`src/rtl/alu_issue_ctrl.sv`:
```
// Issue controller for the 32-bit combinational ALU: decodes one instruction, drives and holds
// the ALU operands for SETTLE_CYCLES, then captures the result into a response register.
module alu_issue_ctrl #(
  parameter int unsigned SETTLE_CYCLES = 1
) (
  input  logic        CLK,
  input  logic        RST,
  input  logic        REQ_VALID,
  output logic        REQ_READY,
  input  logic [31:0] INSTR,
  input  logic [31:0] RS_DATA,
  input  logic [31:0] RT_DATA,
  output logic [31:0] ALU_OP1,
  output logic [31:0] ALU_OP2,
  output logic [5:0]  ALU_OPRN,
  input  logic [31:0] ALU_OUT,
  input  logic        ALU_ZERO,
  output logic        RSP_VALID,
  input  logic        RSP_READY,
  output logic [31:0] RSP_RESULT,
  output logic        RSP_ZERO,
  output logic        RSP_ERR
);

  typedef enum logic [1:0] {
    ST_IDLE,
    ST_ISSUE,
    ST_RESP
  } state_t;

  localparam logic [3:0] LP_SETTLE_LOAD = 4'(SETTLE_CYCLES - 1);

  state_t      r_state;
  state_t      w_state_nxt;
  logic [3:0]  r_cnt;

  logic [5:0]  w_opcode;
  logic [5:0]  w_funct;
  logic [4:0]  w_shamt;
  logic [15:0] w_imm;
  logic [31:0] w_simm;
  logic [31:0] w_zimm;

  logic        w_dec_ok;
  logic [5:0]  w_dec_oprn;
  logic [31:0] w_dec_op1;
  logic [31:0] w_dec_op2;

  // Register indexes arrive already resolved as RS_DATA/RT_DATA.
  logic        w_unused_fields;

  assign w_opcode        = INSTR[31:26];
  assign w_funct         = INSTR[5:0];
  assign w_shamt         = INSTR[10:6];
  assign w_imm           = INSTR[15:0];
  assign w_simm          = {{16{w_imm[15]}}, w_imm};
  assign w_zimm          = {16'h0000, w_imm};
  assign w_unused_fields = ^INSTR[25:16];

  // Instruction decode into ALU operation code and operands.
  always_comb begin
    w_dec_ok   = 1'b1;
    w_dec_oprn = '0;
    w_dec_op1  = RS_DATA;
    w_dec_op2  = RT_DATA;
    case (w_opcode)
      6'h00: begin
        case (w_funct)
          6'h20: w_dec_oprn = 6'h01;
          6'h22: w_dec_oprn = 6'h02;
          6'h2C: w_dec_oprn = 6'h03;
          6'h02: begin
            w_dec_oprn = 6'h04;
            w_dec_op2  = {27'b0, w_shamt};
          end
          6'h01: begin
            w_dec_oprn = 6'h05;
            w_dec_op2  = {27'b0, w_shamt};
          end
          6'h24: w_dec_oprn = 6'h06;
          6'h25: w_dec_oprn = 6'h07;
          6'h27: w_dec_oprn = 6'h08;
          6'h2A: w_dec_oprn = 6'h09;
          default: w_dec_ok = 1'b0;
        endcase
      end
      6'h08: begin
        w_dec_oprn = 6'h01;
        w_dec_op2  = w_simm;
      end
      6'h1D: begin
        w_dec_oprn = 6'h03;
        w_dec_op2  = w_simm;
      end
      6'h0C: begin
        w_dec_oprn = 6'h06;
        w_dec_op2  = w_zimm;
      end
      6'h0D: begin
        w_dec_oprn = 6'h07;
        w_dec_op2  = w_zimm;
      end
      6'h0A: begin
        w_dec_oprn = 6'h09;
        w_dec_op2  = w_simm;
      end
      6'h0F: begin
        w_dec_oprn = 6'h05;
        w_dec_op1  = w_zimm;
        w_dec_op2  = 32'd16;
      end
      6'h04, 6'h05: begin
        w_dec_oprn = 6'h02;
        w_dec_op2  = RT_DATA;
      end
      default: w_dec_ok = 1'b0;
    endcase
  end

  always_ff @(posedge CLK) begin
    if (RST) r_state <= ST_IDLE;
    else     r_state <= w_state_nxt;
  end

  always_comb begin
    w_state_nxt = r_state;
    case (r_state)
      ST_IDLE: begin
        if (REQ_VALID) w_state_nxt = w_dec_ok ? ST_ISSUE : ST_RESP;
      end
      ST_ISSUE: begin
        if (r_cnt == '0) w_state_nxt = ST_RESP;
      end
      ST_RESP: begin
        if (RSP_READY) w_state_nxt = ST_IDLE;
      end
      default: w_state_nxt = ST_IDLE;
    endcase
  end

  always_comb begin
    REQ_READY = (r_state == ST_IDLE) && !RST;
    RSP_VALID = (r_state == ST_RESP);
  end

  // Operands hold across the return to IDLE; only the operation code is cleared.
  always_ff @(posedge CLK) begin
    if (RST) begin
      r_cnt      <= '0;
      ALU_OP1    <= '0;
      ALU_OP2    <= '0;
      ALU_OPRN   <= '0;
      RSP_RESULT <= '0;
      RSP_ZERO   <= 1'b0;
      RSP_ERR    <= 1'b0;
    end else begin
      case (r_state)
        ST_IDLE: begin
          if (REQ_VALID) begin
            if (w_dec_ok) begin
              ALU_OPRN <= w_dec_oprn;
              ALU_OP1  <= w_dec_op1;
              ALU_OP2  <= w_dec_op2;
              r_cnt    <= LP_SETTLE_LOAD;
            end else begin
              RSP_RESULT <= '0;
              RSP_ZERO   <= 1'b0;
              RSP_ERR    <= 1'b1;
            end
          end
        end
        ST_ISSUE: begin
          if (r_cnt == '0) begin
            RSP_RESULT <= ALU_OUT;
            RSP_ZERO   <= ALU_ZERO;
            RSP_ERR    <= 1'b0;
          end else begin
            r_cnt <= r_cnt - 4'd1;
          end
        end
        ST_RESP: begin
          if (RSP_READY) ALU_OPRN <= '0;
        end
        default: ;
      endcase
    end
  end

endmodule

```
`config.mk`:
```
export PLATFORM = asap7
export DESIGN_NAME = alu_issue_ctrl
export DESIGN_NICKNAME = d
export VERILOG_FILES = /design/src/rtl/alu_issue_ctrl.sv
export SDC_FILE = /design/constraint.sdc
export NUM_CORES = 1
export LEC_CHECK = 0
export BUFFER_PORTS_ARGS = -buffer_cell BUFx4_ASAP7_75t_R
export CAP_MARGIN = 20
export CORE_MARGIN = 1
export CORE_UTILIZATION = 44
export CORNER = TC
export CTS_CLUSTER_SIZE = 25
export DETAILED_ROUTE_END_ITERATION = 16
export PLACE_DENSITY = 0.79
export SYNTH_ARGS = -nofsm -noshare
export SYNTH_HDL_FRONTEND = slang
export SYNTH_SLANG_ARGS = --single-unit
```
`constraint.sdc`:
```
# times in ps, capacitances in fF
create_clock -name CLK -period 690 [get_ports CLK]
set_clock_uncertainty 5 [all_clocks]
set_input_delay 103.5 -clock CLK [delete_from_list [all_inputs] [get_ports CLK]]
set_output_delay 103.5 -clock CLK [all_outputs]
set_load 1 [all_outputs]
```
==> results_dict.tcl, run 1 <==
set metrics [dict create \
    outcome "finished, final reports clean" \
    diodes 0 \
    critPathSlowestCell "AO31x2" \
    startpoint "INSTR[1]" \
    ys_ff_latch 108 \
    max-vdd-ir-drop_v 0.00114 \
    worst_r2r_startpoint "r_state[0]$_SDFFE_PP0P_" \
    max-slew-margin-rel_pct 28.4 \
    period_needed_ps 423 \
    final_util_pct 56.2 \
    fillers 1082 \
    ys_seq_area_share_pct 35.8 \
    r2r_slack_ps 293 \
    critPathMostFrequentCell "AO21x1" \
    hold_path_class "reg2reg" \
    ios 239 \
    clk_pin_slew_worst_paths_ps 33 \
    initial_core_util_pct 44.4 \
    synth_fa_ha_area_share_pct 0 \
    cts_tree "done" \
    cts_buffer_depth 2 \
    clock-sinks 108 \
    synth_cell_types 34 \
    finalWorstSetupSlack_ps 267 \
    final_common_cell "BUFx4" \
    synth-compound-area-share_pct 26.4 \
    synthSimpleGateAreaFrac_pct 24.3 \
    leakage_nw 113 \
    power_density_nw_per_um2 3510 \
    cp_data_required_time_ps 737 \
    grt_pass1_vias 6602 \
    fmax_ghz 2.36 \
    critPathKind "in2reg" \
    postCtsResizedCells 0 \
    cts_setup_buffers 0 \
    cp_cell_sequence "BUFx4 -> XNOR2x1 -> OR5x1 -> AO21x1 -> AO31x2 -> BUFx6f -> AO21x1 -> AOI21x1" \
    hold_ws_ps 47.7 \
    htreeDepth 3 \
    drtIter0Drc 182 \
    cpPeakStageDelay_ps 81 \
    chipHeight_um 16.1 \
    drt-total-wl_mm 2.12 \
    drt_pass1_iterations 4 \
    synth_comb_area_leader "compound AO/OA/AOI/OAI gates" \
    avgSynthCellArea_um2 0.120 \
    placed_area_um2 109 \
    yosys_warnings 1 \
    coreArea_um2 198 \
    worst-slew-pin-transition_ps 229 \
    syn_to_final_growth_pct 26.5 \
    setup_viol 0 \
    final_area_um2 111 \
    viasPerCell 6.98 \
    synth_area_um2 87.9 \
    crit_fanout 50 \
    drive_gt1_share_pct 39.4 \
    grt_start_max_net_pins 71 \
    worst_r2r_path_depth 6 \
    grt_pass1_wl_mm 3.29 \
    rsz0062_at_grt "false" \
    wire_per_inst_um 2.08 \
    r2r_end "ALU_OP1[25]$_SDFFE_PP0P_" \
    cp-end-kind "flop" \
    grt.total_usage_pct 9.70 \
    drv_cap 0 \
    tns_ps 0 \
    port_buffers 226 \
    place.gp.congestion 0.543 \
    drc 0 \
    cts_buffers 9 \
    arrival_ps 470 \
    drv_slew 0 \
    layout_common_cells "235 x BUFx4, 132 x INVx1, 108 x DFFHQNx1" \
    dieArea_um2 260 \
    whs_path_depth 1 \
    ant_nets 0 \
    synthXorXnorAreaFrac_pct 0.381 \
    placed_cells 1002 \
    clk_latency_ps 68 \
    crit_path_end "ALU_OP1[0]$_SDFFE_PP0P_" \
    grt.overflow.total 0 \
    die_w_um 16.1 \
    finalPower_uw 390 \
    final-hold-violation-count 0 \
    num_rows 52 \
    startpoint_type "primary input" \
    syn_inst 734 \
    root_buffer "BUFx4" \
    pre_cts_ws_ps 195 \
    dpl.hpwl_mm 1.53 \
    fin_crit_sh_pct 61.3 \
    hold_buffers 0 \
    final_cell_count_no_fill 1018 \
    final_nets 1042 \
    vias 7105 \
]
## synthesized netlist by cell type
master	number	share of area [%]
AND2x2	29	2.9
AND3x1	7	0.70
AND4x1	21	2.4
AND5x1	35	4.6
AO21x1	58	5.8
AO221x1	13	2.2
AO222x2	4	0.80
AO31x2	3	0.80
AO32x1	3	0.40
AOI211x1	17	3.4
AOI21x1	20	2.7
AOI221x1	3	0.70
AOI22x1	1	0.17
BUFx2	49	4.1
BUFx3	11	1.1
BUFx4f	3	0.40
BUFx6f	5	0.83
DFFHQNx1	108	36
INVx1	133	6.6
NAND2x1	67	6.7
NOR2x1	46	4.6
OA211x2	39	5.2
OA21x2	28	3.2
OA31x2	2	0.50
OAI21x1	4	0.53
OAI22x1	1	0.17
OR2x2	5	0.50
OR2x6	1	0.20
OR3x1	5	0.50
OR4x1	6	0.70
OR5x1	4	0.53
TIELOx1	1	0.050
XNOR2x1	1	0.20
XNOR2x2	1	0.18
## critical path: cells and delay by family
kind	cells	cell delay (ps)
xor+xnor	1	26
compound gates	4	163
buf+inv	2	98
simple gates	1	63
## how the worst min path moves through the flow
stage,end,from
finish,r_cnt[3]$_SDFFE_PP0P_,r_cnt[3]$_SDFFE_PP0P_
global route,r_cnt[3]$_SDFFE_PP0P_,r_cnt[3]$_SDFFE_PP0P_
CTS,r_cnt[3]$_SDFFE_PP0P_,r_cnt[3]$_SDFFE_PP0P_
detailed placement,r_cnt[3]$_SDFFE_PP0P_,r_cnt[3]$_SDFFE_PP0P_
global placement,r_cnt[3]$_SDFFE_PP0P_,r_cnt[3]$_SDFFE_PP0P_
floorplan,r_cnt[3]$_SDFFE_PP0P_,r_cnt[3]$_SDFFE_PP0P_
## cell families (layout without fill, tap and decap cells)
logic type,count (synthesis),in the layout
AOI/OAI and AO/OA,196,196
xor gates and xnor gates,2,2
buffers and inverters,201,380
DFF,108,108
other,1,2
and+or+nand+nor,226,226
## per-layer routing
| layer | GRT usage, % | wire length, um | up-vias |
|---|---|---|---|
| M3 | 17.6 | 940 | 482 |
| M6 | 0 | 0 | 0 |
| M1 | - | - | 2842 |
| M4 | 4.46 | 242 | 141 |
| M7 | 0 | 0 | - |
| M5 | 4.36 | 142 | 0 |
| M2 | 21.5 | 795 | 3640 |
## power by group
group | internal, mW | switching (mW) | leakage, nW
combinational | 0.0400 | 0.0403 | 86.7
sequential | 0.191 | 0.00243 | 23.7
clock | 0.0462 | 0.0699 | 2.68
## registers in the layout, indices dropped and copies added (netlist names)
name,flops
r_cnt,4
ALU_OP2,32
ALU_OP1,32
RSP_ERR,1
RSP_RESULT,32
ALU_OPRN,4
RSP_ZERO,1
r_state,2
## cell type report
type | instances | area [um2] | area share (%)
inverter | 133 | 5.83 | 5.24
multi-input combinational | 424 | 45.0 | 40.4
timing repair buffer | 231 | 23.6 | 21.2
clock buffer | 11 | 1.47 | 1.32
tie | 2 | 0.0875 | 0.0786
clock inverter | 5 | 0.787 | 0.708
sequential | 108 | 31.5 | 28.3
tap | 104 | 3.03 | 2.73
No activity file was read; power rests on OpenSTA's default activity.
==> run 2: changes to the inputs <==
==> constraint.sdc (replaced) <==
# times in ps, capacitances in fF
create_clock -name CLK -period 430 [get_ports CLK]
set_clock_uncertainty 5 [all_clocks]
set_input_delay 64.5 -clock CLK [delete_from_list [all_inputs] [get_ports CLK]]
set_output_delay 64.5 -clock CLK [all_outputs]
set_load 1 [all_outputs]
==> results_dict.tcl, run 2 (synthesis gave the netlist of run 1 again) <==
set metrics [dict create \
    final_common_cell "BUFx4" \
    max-vdd-ir-drop_v 0.00151 \
    chipHeight_um 16.1 \
    grt_pass1_wl_mm 3.34 \
    clock-sinks 108 \
    coreArea_um2 198 \
    cts_buffers 9 \
    clk_latency_ps 70 \
    outcome "finished, final reports clean" \
    power_density_nw_per_um2 5410 \
    drc 0 \
    root_buffer "BUFx4" \
    final_nets 1050 \
    dpl.hpwl_mm 1.57 \
    drtIter0Drc 197 \
    ios 239 \
    cp-end-kind "flop" \
    cts_buffer_depth 2 \
    viasPerCell 7.00 \
    drt_pass1_iterations 4 \
    drive_gt1_share_pct 39.9 \
    crit_fanout 35 \
    placed_area_um2 110 \
    clk_pin_slew_worst_paths_ps 37 \
    startpoint_type "flop" \
    grt.total_usage_pct 9.82 \
    cts_setup_buffers 0 \
    drv_slew 0 \
    grt_start_max_net_pins 47 \
    ant_nets 0 \
    port_buffers 226 \
    critPathKind "reg2reg" \
    diodes 0 \
    period_needed_ps 334 \
    largestRegisters "ALU_OP1 x32, ALU_OP2 x32, RSP_RESULT x32" \
    die_w_um 16.1 \
    final_area_um2 112 \
    arrival_ps 396 \
    fin_crit_sh_pct 77.8 \
    layout_common_cells "235 x BUFx4, 132 x INVx1, 108 x DFFHQNx1" \
    postCtsResizedCells 0 \
    num_rows 52 \
    leakage_nw 114 \
    wire_per_inst_um 2.06 \
    max-slew-margin-rel_pct 61.3 \
    hold_path_class "in2reg" \
    fillers 1059 \
    place.gp.congestion 0.544 \
    drv_cap 0 \
    initial_core_util_pct 44.4 \
    drt-total-wl_mm 2.11 \
    dieArea_um2 260 \
    worst-slew-pin-transition_ps 124 \
    cp_data_required_time_ps 491 \
    grt_pass1_vias 6701 \
    final-hold-violation-count 0 \
    cts_tree "done" \
    htreeDepth 3 \
    vias 7185 \
    rsz0062_at_grt "false" \
    setup_viol 0 \
    tns_ps 0 \
    fmax_ghz 2.99 \
    grt.overflow.total 0 \
    syn_to_final_growth_pct 27.1 \
    hold_buffers 0 \
]
run 2: changes by cell type in the layout (fill, tap and decap cells not counted):
cell / delta
BUFx2: +1
INVx5: +2
BUFx6f: +4
BUFx3: +4
CKINVDCx6p67: +1
BUFx4f: -1
INVx6: -1
CKINVDCx5p33: -1
BUFx24: -1
run 2: power by group:
group	switching (mW)	total [mW]	internal, mW
Clock	0.113	0.164	0.0509
Combinational	0.0642	0.130	0.0654
Sequential	0.00404	0.311	0.307
Total	0.181	0.604	0.423
run 2: layout make-up:
cell class,count,area (um2),share of cell area (%)
well taps,104,3.03,2.71
repair buffers,239,24.5,21.9
clock buffers,10,0.991,0.887
tie cells,2,0.0875,0.0782
multi-input cells,424,45.0,40.2
inverters,133,5.83,5.22
flip-flops and latches,108,31.5,28.2
clock inverters,6,0.904,0.809
run 2: metal layers:
metal	up-vias	track usage, %	wire length (um)
M4	138	4.58	257
M6	0	0	0
M1	2858	-	-
M3	505	17.8	940
M5	0	4.58	148
M2	3684	21.5	763
M7	-	0	0
run 2: worst paths after layout:
path | startpoint | to | slack [ps] | cells after the start
setup / recovery | r_cnt[0]$_SDFFE_PP0P_ | RSP_RESULT[10]$_SDFFE_PP0P_ | 96 | 6
hold / removal | RSP_READY | r_state[1]$_SDFFE_PP0P_ | 19 | 3
setup reg to reg | r_cnt[0]$_SDFFE_PP0P_ | RSP_RESULT[10]$_SDFFE_PP0P_ | 96 | 6
hold reg to reg | r_cnt[3]$_SDFFE_PP0P_ | r_cnt[3]$_SDFFE_PP0P_ | 47 | 1
run 2: worst max-delay path: stages (launching register included):
cell,delay (ps)
DFFHQNx1,71
AND4x1,42
OR3x1,30
OA21x2,69
NAND2x1,26
OR2x6,44
AO21x1,32
run 2: stage by stage:
stage | instances | worst slack, ps | power [mW] | hold WS (ps) | utilization [%]
after floorplan | 735 | 92.2 | 0.407 | 46.6 | -
after global placement | 1010 | 39.0 | 0.454 | 47.9 | 55.5
after detailed placement | 1010 | 36.7 | 0.455 | 48.3 | 55.5
after CTS | 1026 | 101 | 0.608 | 17.2 | 56.5
after global routing | 1026 | 88.7 | 0.622 | 15.0 | 56.5
final | 1026 | 95.5 | 0.604 | 19.1 | 56.5
==> run 3: changes to the inputs <==
==> constraint.sdc (replaced) <==
# times in ps, capacitances in fF
create_clock -name CLK -period 325 [get_ports CLK]
set_clock_uncertainty 5 [all_clocks]
set_input_delay 48.75 -clock CLK [delete_from_list [all_inputs] [get_ports CLK]]
set_output_delay 48.75 -clock CLK [all_outputs]
set_load 1 [all_outputs]
==> results_dict.tcl, run 3 (synthesis gave the netlist of run 1 again) <==
set metrics [dict create \
    outcome "finished, final reports clean" \
    cts_buffer_depth 2 \
    final_area_um2 117 \
    clk_latency_ps 68 \
    wire_per_inst_um 2.06 \
    port_buffers 226 \
    worst-slew-pin-transition_ps 117 \
    layout_common_cells "235 x BUFx4, 132 x INVx1, 108 x DFFHQNx1" \
    pre_cts_ws_ps -5.13 \
    vias 7396 \
    max-vdd-ir-drop_v 0.00309 \
    cts_tree "done" \
    drt-total-wl_mm 2.20 \
    placed_area_um2 114 \
    die_w_um 16.1 \
    hold_ws_ps 5.44 \
    power_density_nw_per_um2 7140 \
    final_common_cell "BUFx4" \
    grt_pass1_vias 6917 \
    placed_cells 1051 \
    clock-sinks 108 \
    dpl.hpwl_mm 1.67 \
    finalWorstSetupSlack_ps 28.1 \
    critPathKind "reg2reg" \
    r2r_slack_ps 28 \
    ant_nets 0 \
    grt_pass1_wl_mm 3.38 \
    grt.total_usage_pct 9.91 \
    fin_crit_sh_pct 91.3 \
    clk_pin_slew_worst_paths_ps 34 \
    drc 0 \
    cts_buffers 9 \
    num_rows 52 \
    place.gp.congestion 0.547 \
    crit_fanout 12 \
    grt_start_max_net_pins 46 \
    drive_gt1_share_pct 42.5 \
    ios 239 \
    final_util_pct 59.0 \
    max-slew-margin-rel_pct 63.3 \
    syn_to_final_growth_pct 32.8 \
    viasPerCell 6.93 \
    htreeDepth 3 \
    hold_path_class "in2reg" \
    grt.overflow.total 0 \
    drtIter0Drc 179 \
    drv_slew 0 \
    final_cell_count_no_fill 1067 \
    period_needed_ps 297 \
    drv_cap 0 \
    diodes 0 \
    final_nets 1092 \
    cp_data_required_time_ps 378 \
    final-hold-violation-count 0 \
    leakage_nw 124 \
    dieArea_um2 260 \
    startpoint_type "flop" \
    chipHeight_um 16.1 \
    fmax_ghz 3.37 \
    largestRegisters "ALU_OP1 x32, ALU_OP2 x32, RSP_RESULT x32" \
    arrival_ps 350 \
    rsz0062_at_grt "false" \
    root_buffer "BUFx4" \
    drt_pass1_iterations 4 \
    initial_core_util_pct 44.4 \
    cp-end-kind "flop" \
    coreArea_um2 198 \
    setup_viol 0 \
]
run 3: cell types whose count changed in the layout (fill, tap and decap cells not counted), sizes merged:
| cell | previous run | this run |
|---|---|---|
| BUF | 249 | 291 |
| INV | 138 | 136 |
| CKINVDC | 1 | 2 |
run 3: power by group:
part	leakage [nW]	switching, mW	total (mW)	internal, mW
combinational	97.5	0.0883	0.186	0.0973
sequential	23.7	0.00520	0.412	0.406
clock	2.39	0.145	0.236	0.0909
run 3: metal layers:
layer | track usage, % | wire (um) | vias up
M1 | - | - | 2940
M2 | 21.5 | 819 | 3830
M7 | 0 | 0 | -
M5 | 3.47 | 117 | 0
M3 | 19.1 | 1020 | 492
M4 | 4.53 | 244 | 134
M6 | 0 | 0 | 0
run 3: worst max-delay path: stages (launching register included):
cell	delay (ps)
DFFHQNx1	65
AND4x1	40
OR3x1	31
OA21x2	44
BUFx3	35
AND5x1	43
AO21x1	18
run 3: final timing paths:
path,from,end,cells after the start
worst max register to register,r_cnt[1]$_SDFFE_PP0P_,RSP_RESULT[27]$_SDFFE_PP0P_,6
worst min-delay path,RSP_READY,r_state[1]$_SDFFE_PP0P_,3
worst min register to register,r_cnt[3]$_SDFFE_PP0P_,r_cnt[3]$_SDFFE_PP0P_,1
worst max-delay path,r_cnt[1]$_SDFFE_PP0P_,RSP_RESULT[27]$_SDFFE_PP0P_,6
run 3: area by class of cell:
type	instances	area, um2
Fill cell	1052	81.1
Multi-Input combinational cell	424	45.0
Sequential cell	108	31.5
Timing Repair Buffer	281	29.1
Inverter	133	5.83
Tap cell	104	3.03
Clock buffer	10	1.36
Clock inverter	5	0.919
Tie cell	2	0.0875
run 3: repair_timing:
action,4_1_cts,5_1_grt
setup buffers,0,0
endpoints found under the hold margin,1,0
hold buffers,1,0
gates resized for setup,0,0
run 3: through the flow:
step	TNS, ps	power [mW]
detailed placement	-58.8	0.615
finish	0	0.833
global placement	-49.8	0.614
global route	0	0.854
floorplan	0	0.539
CTS	0	0.836
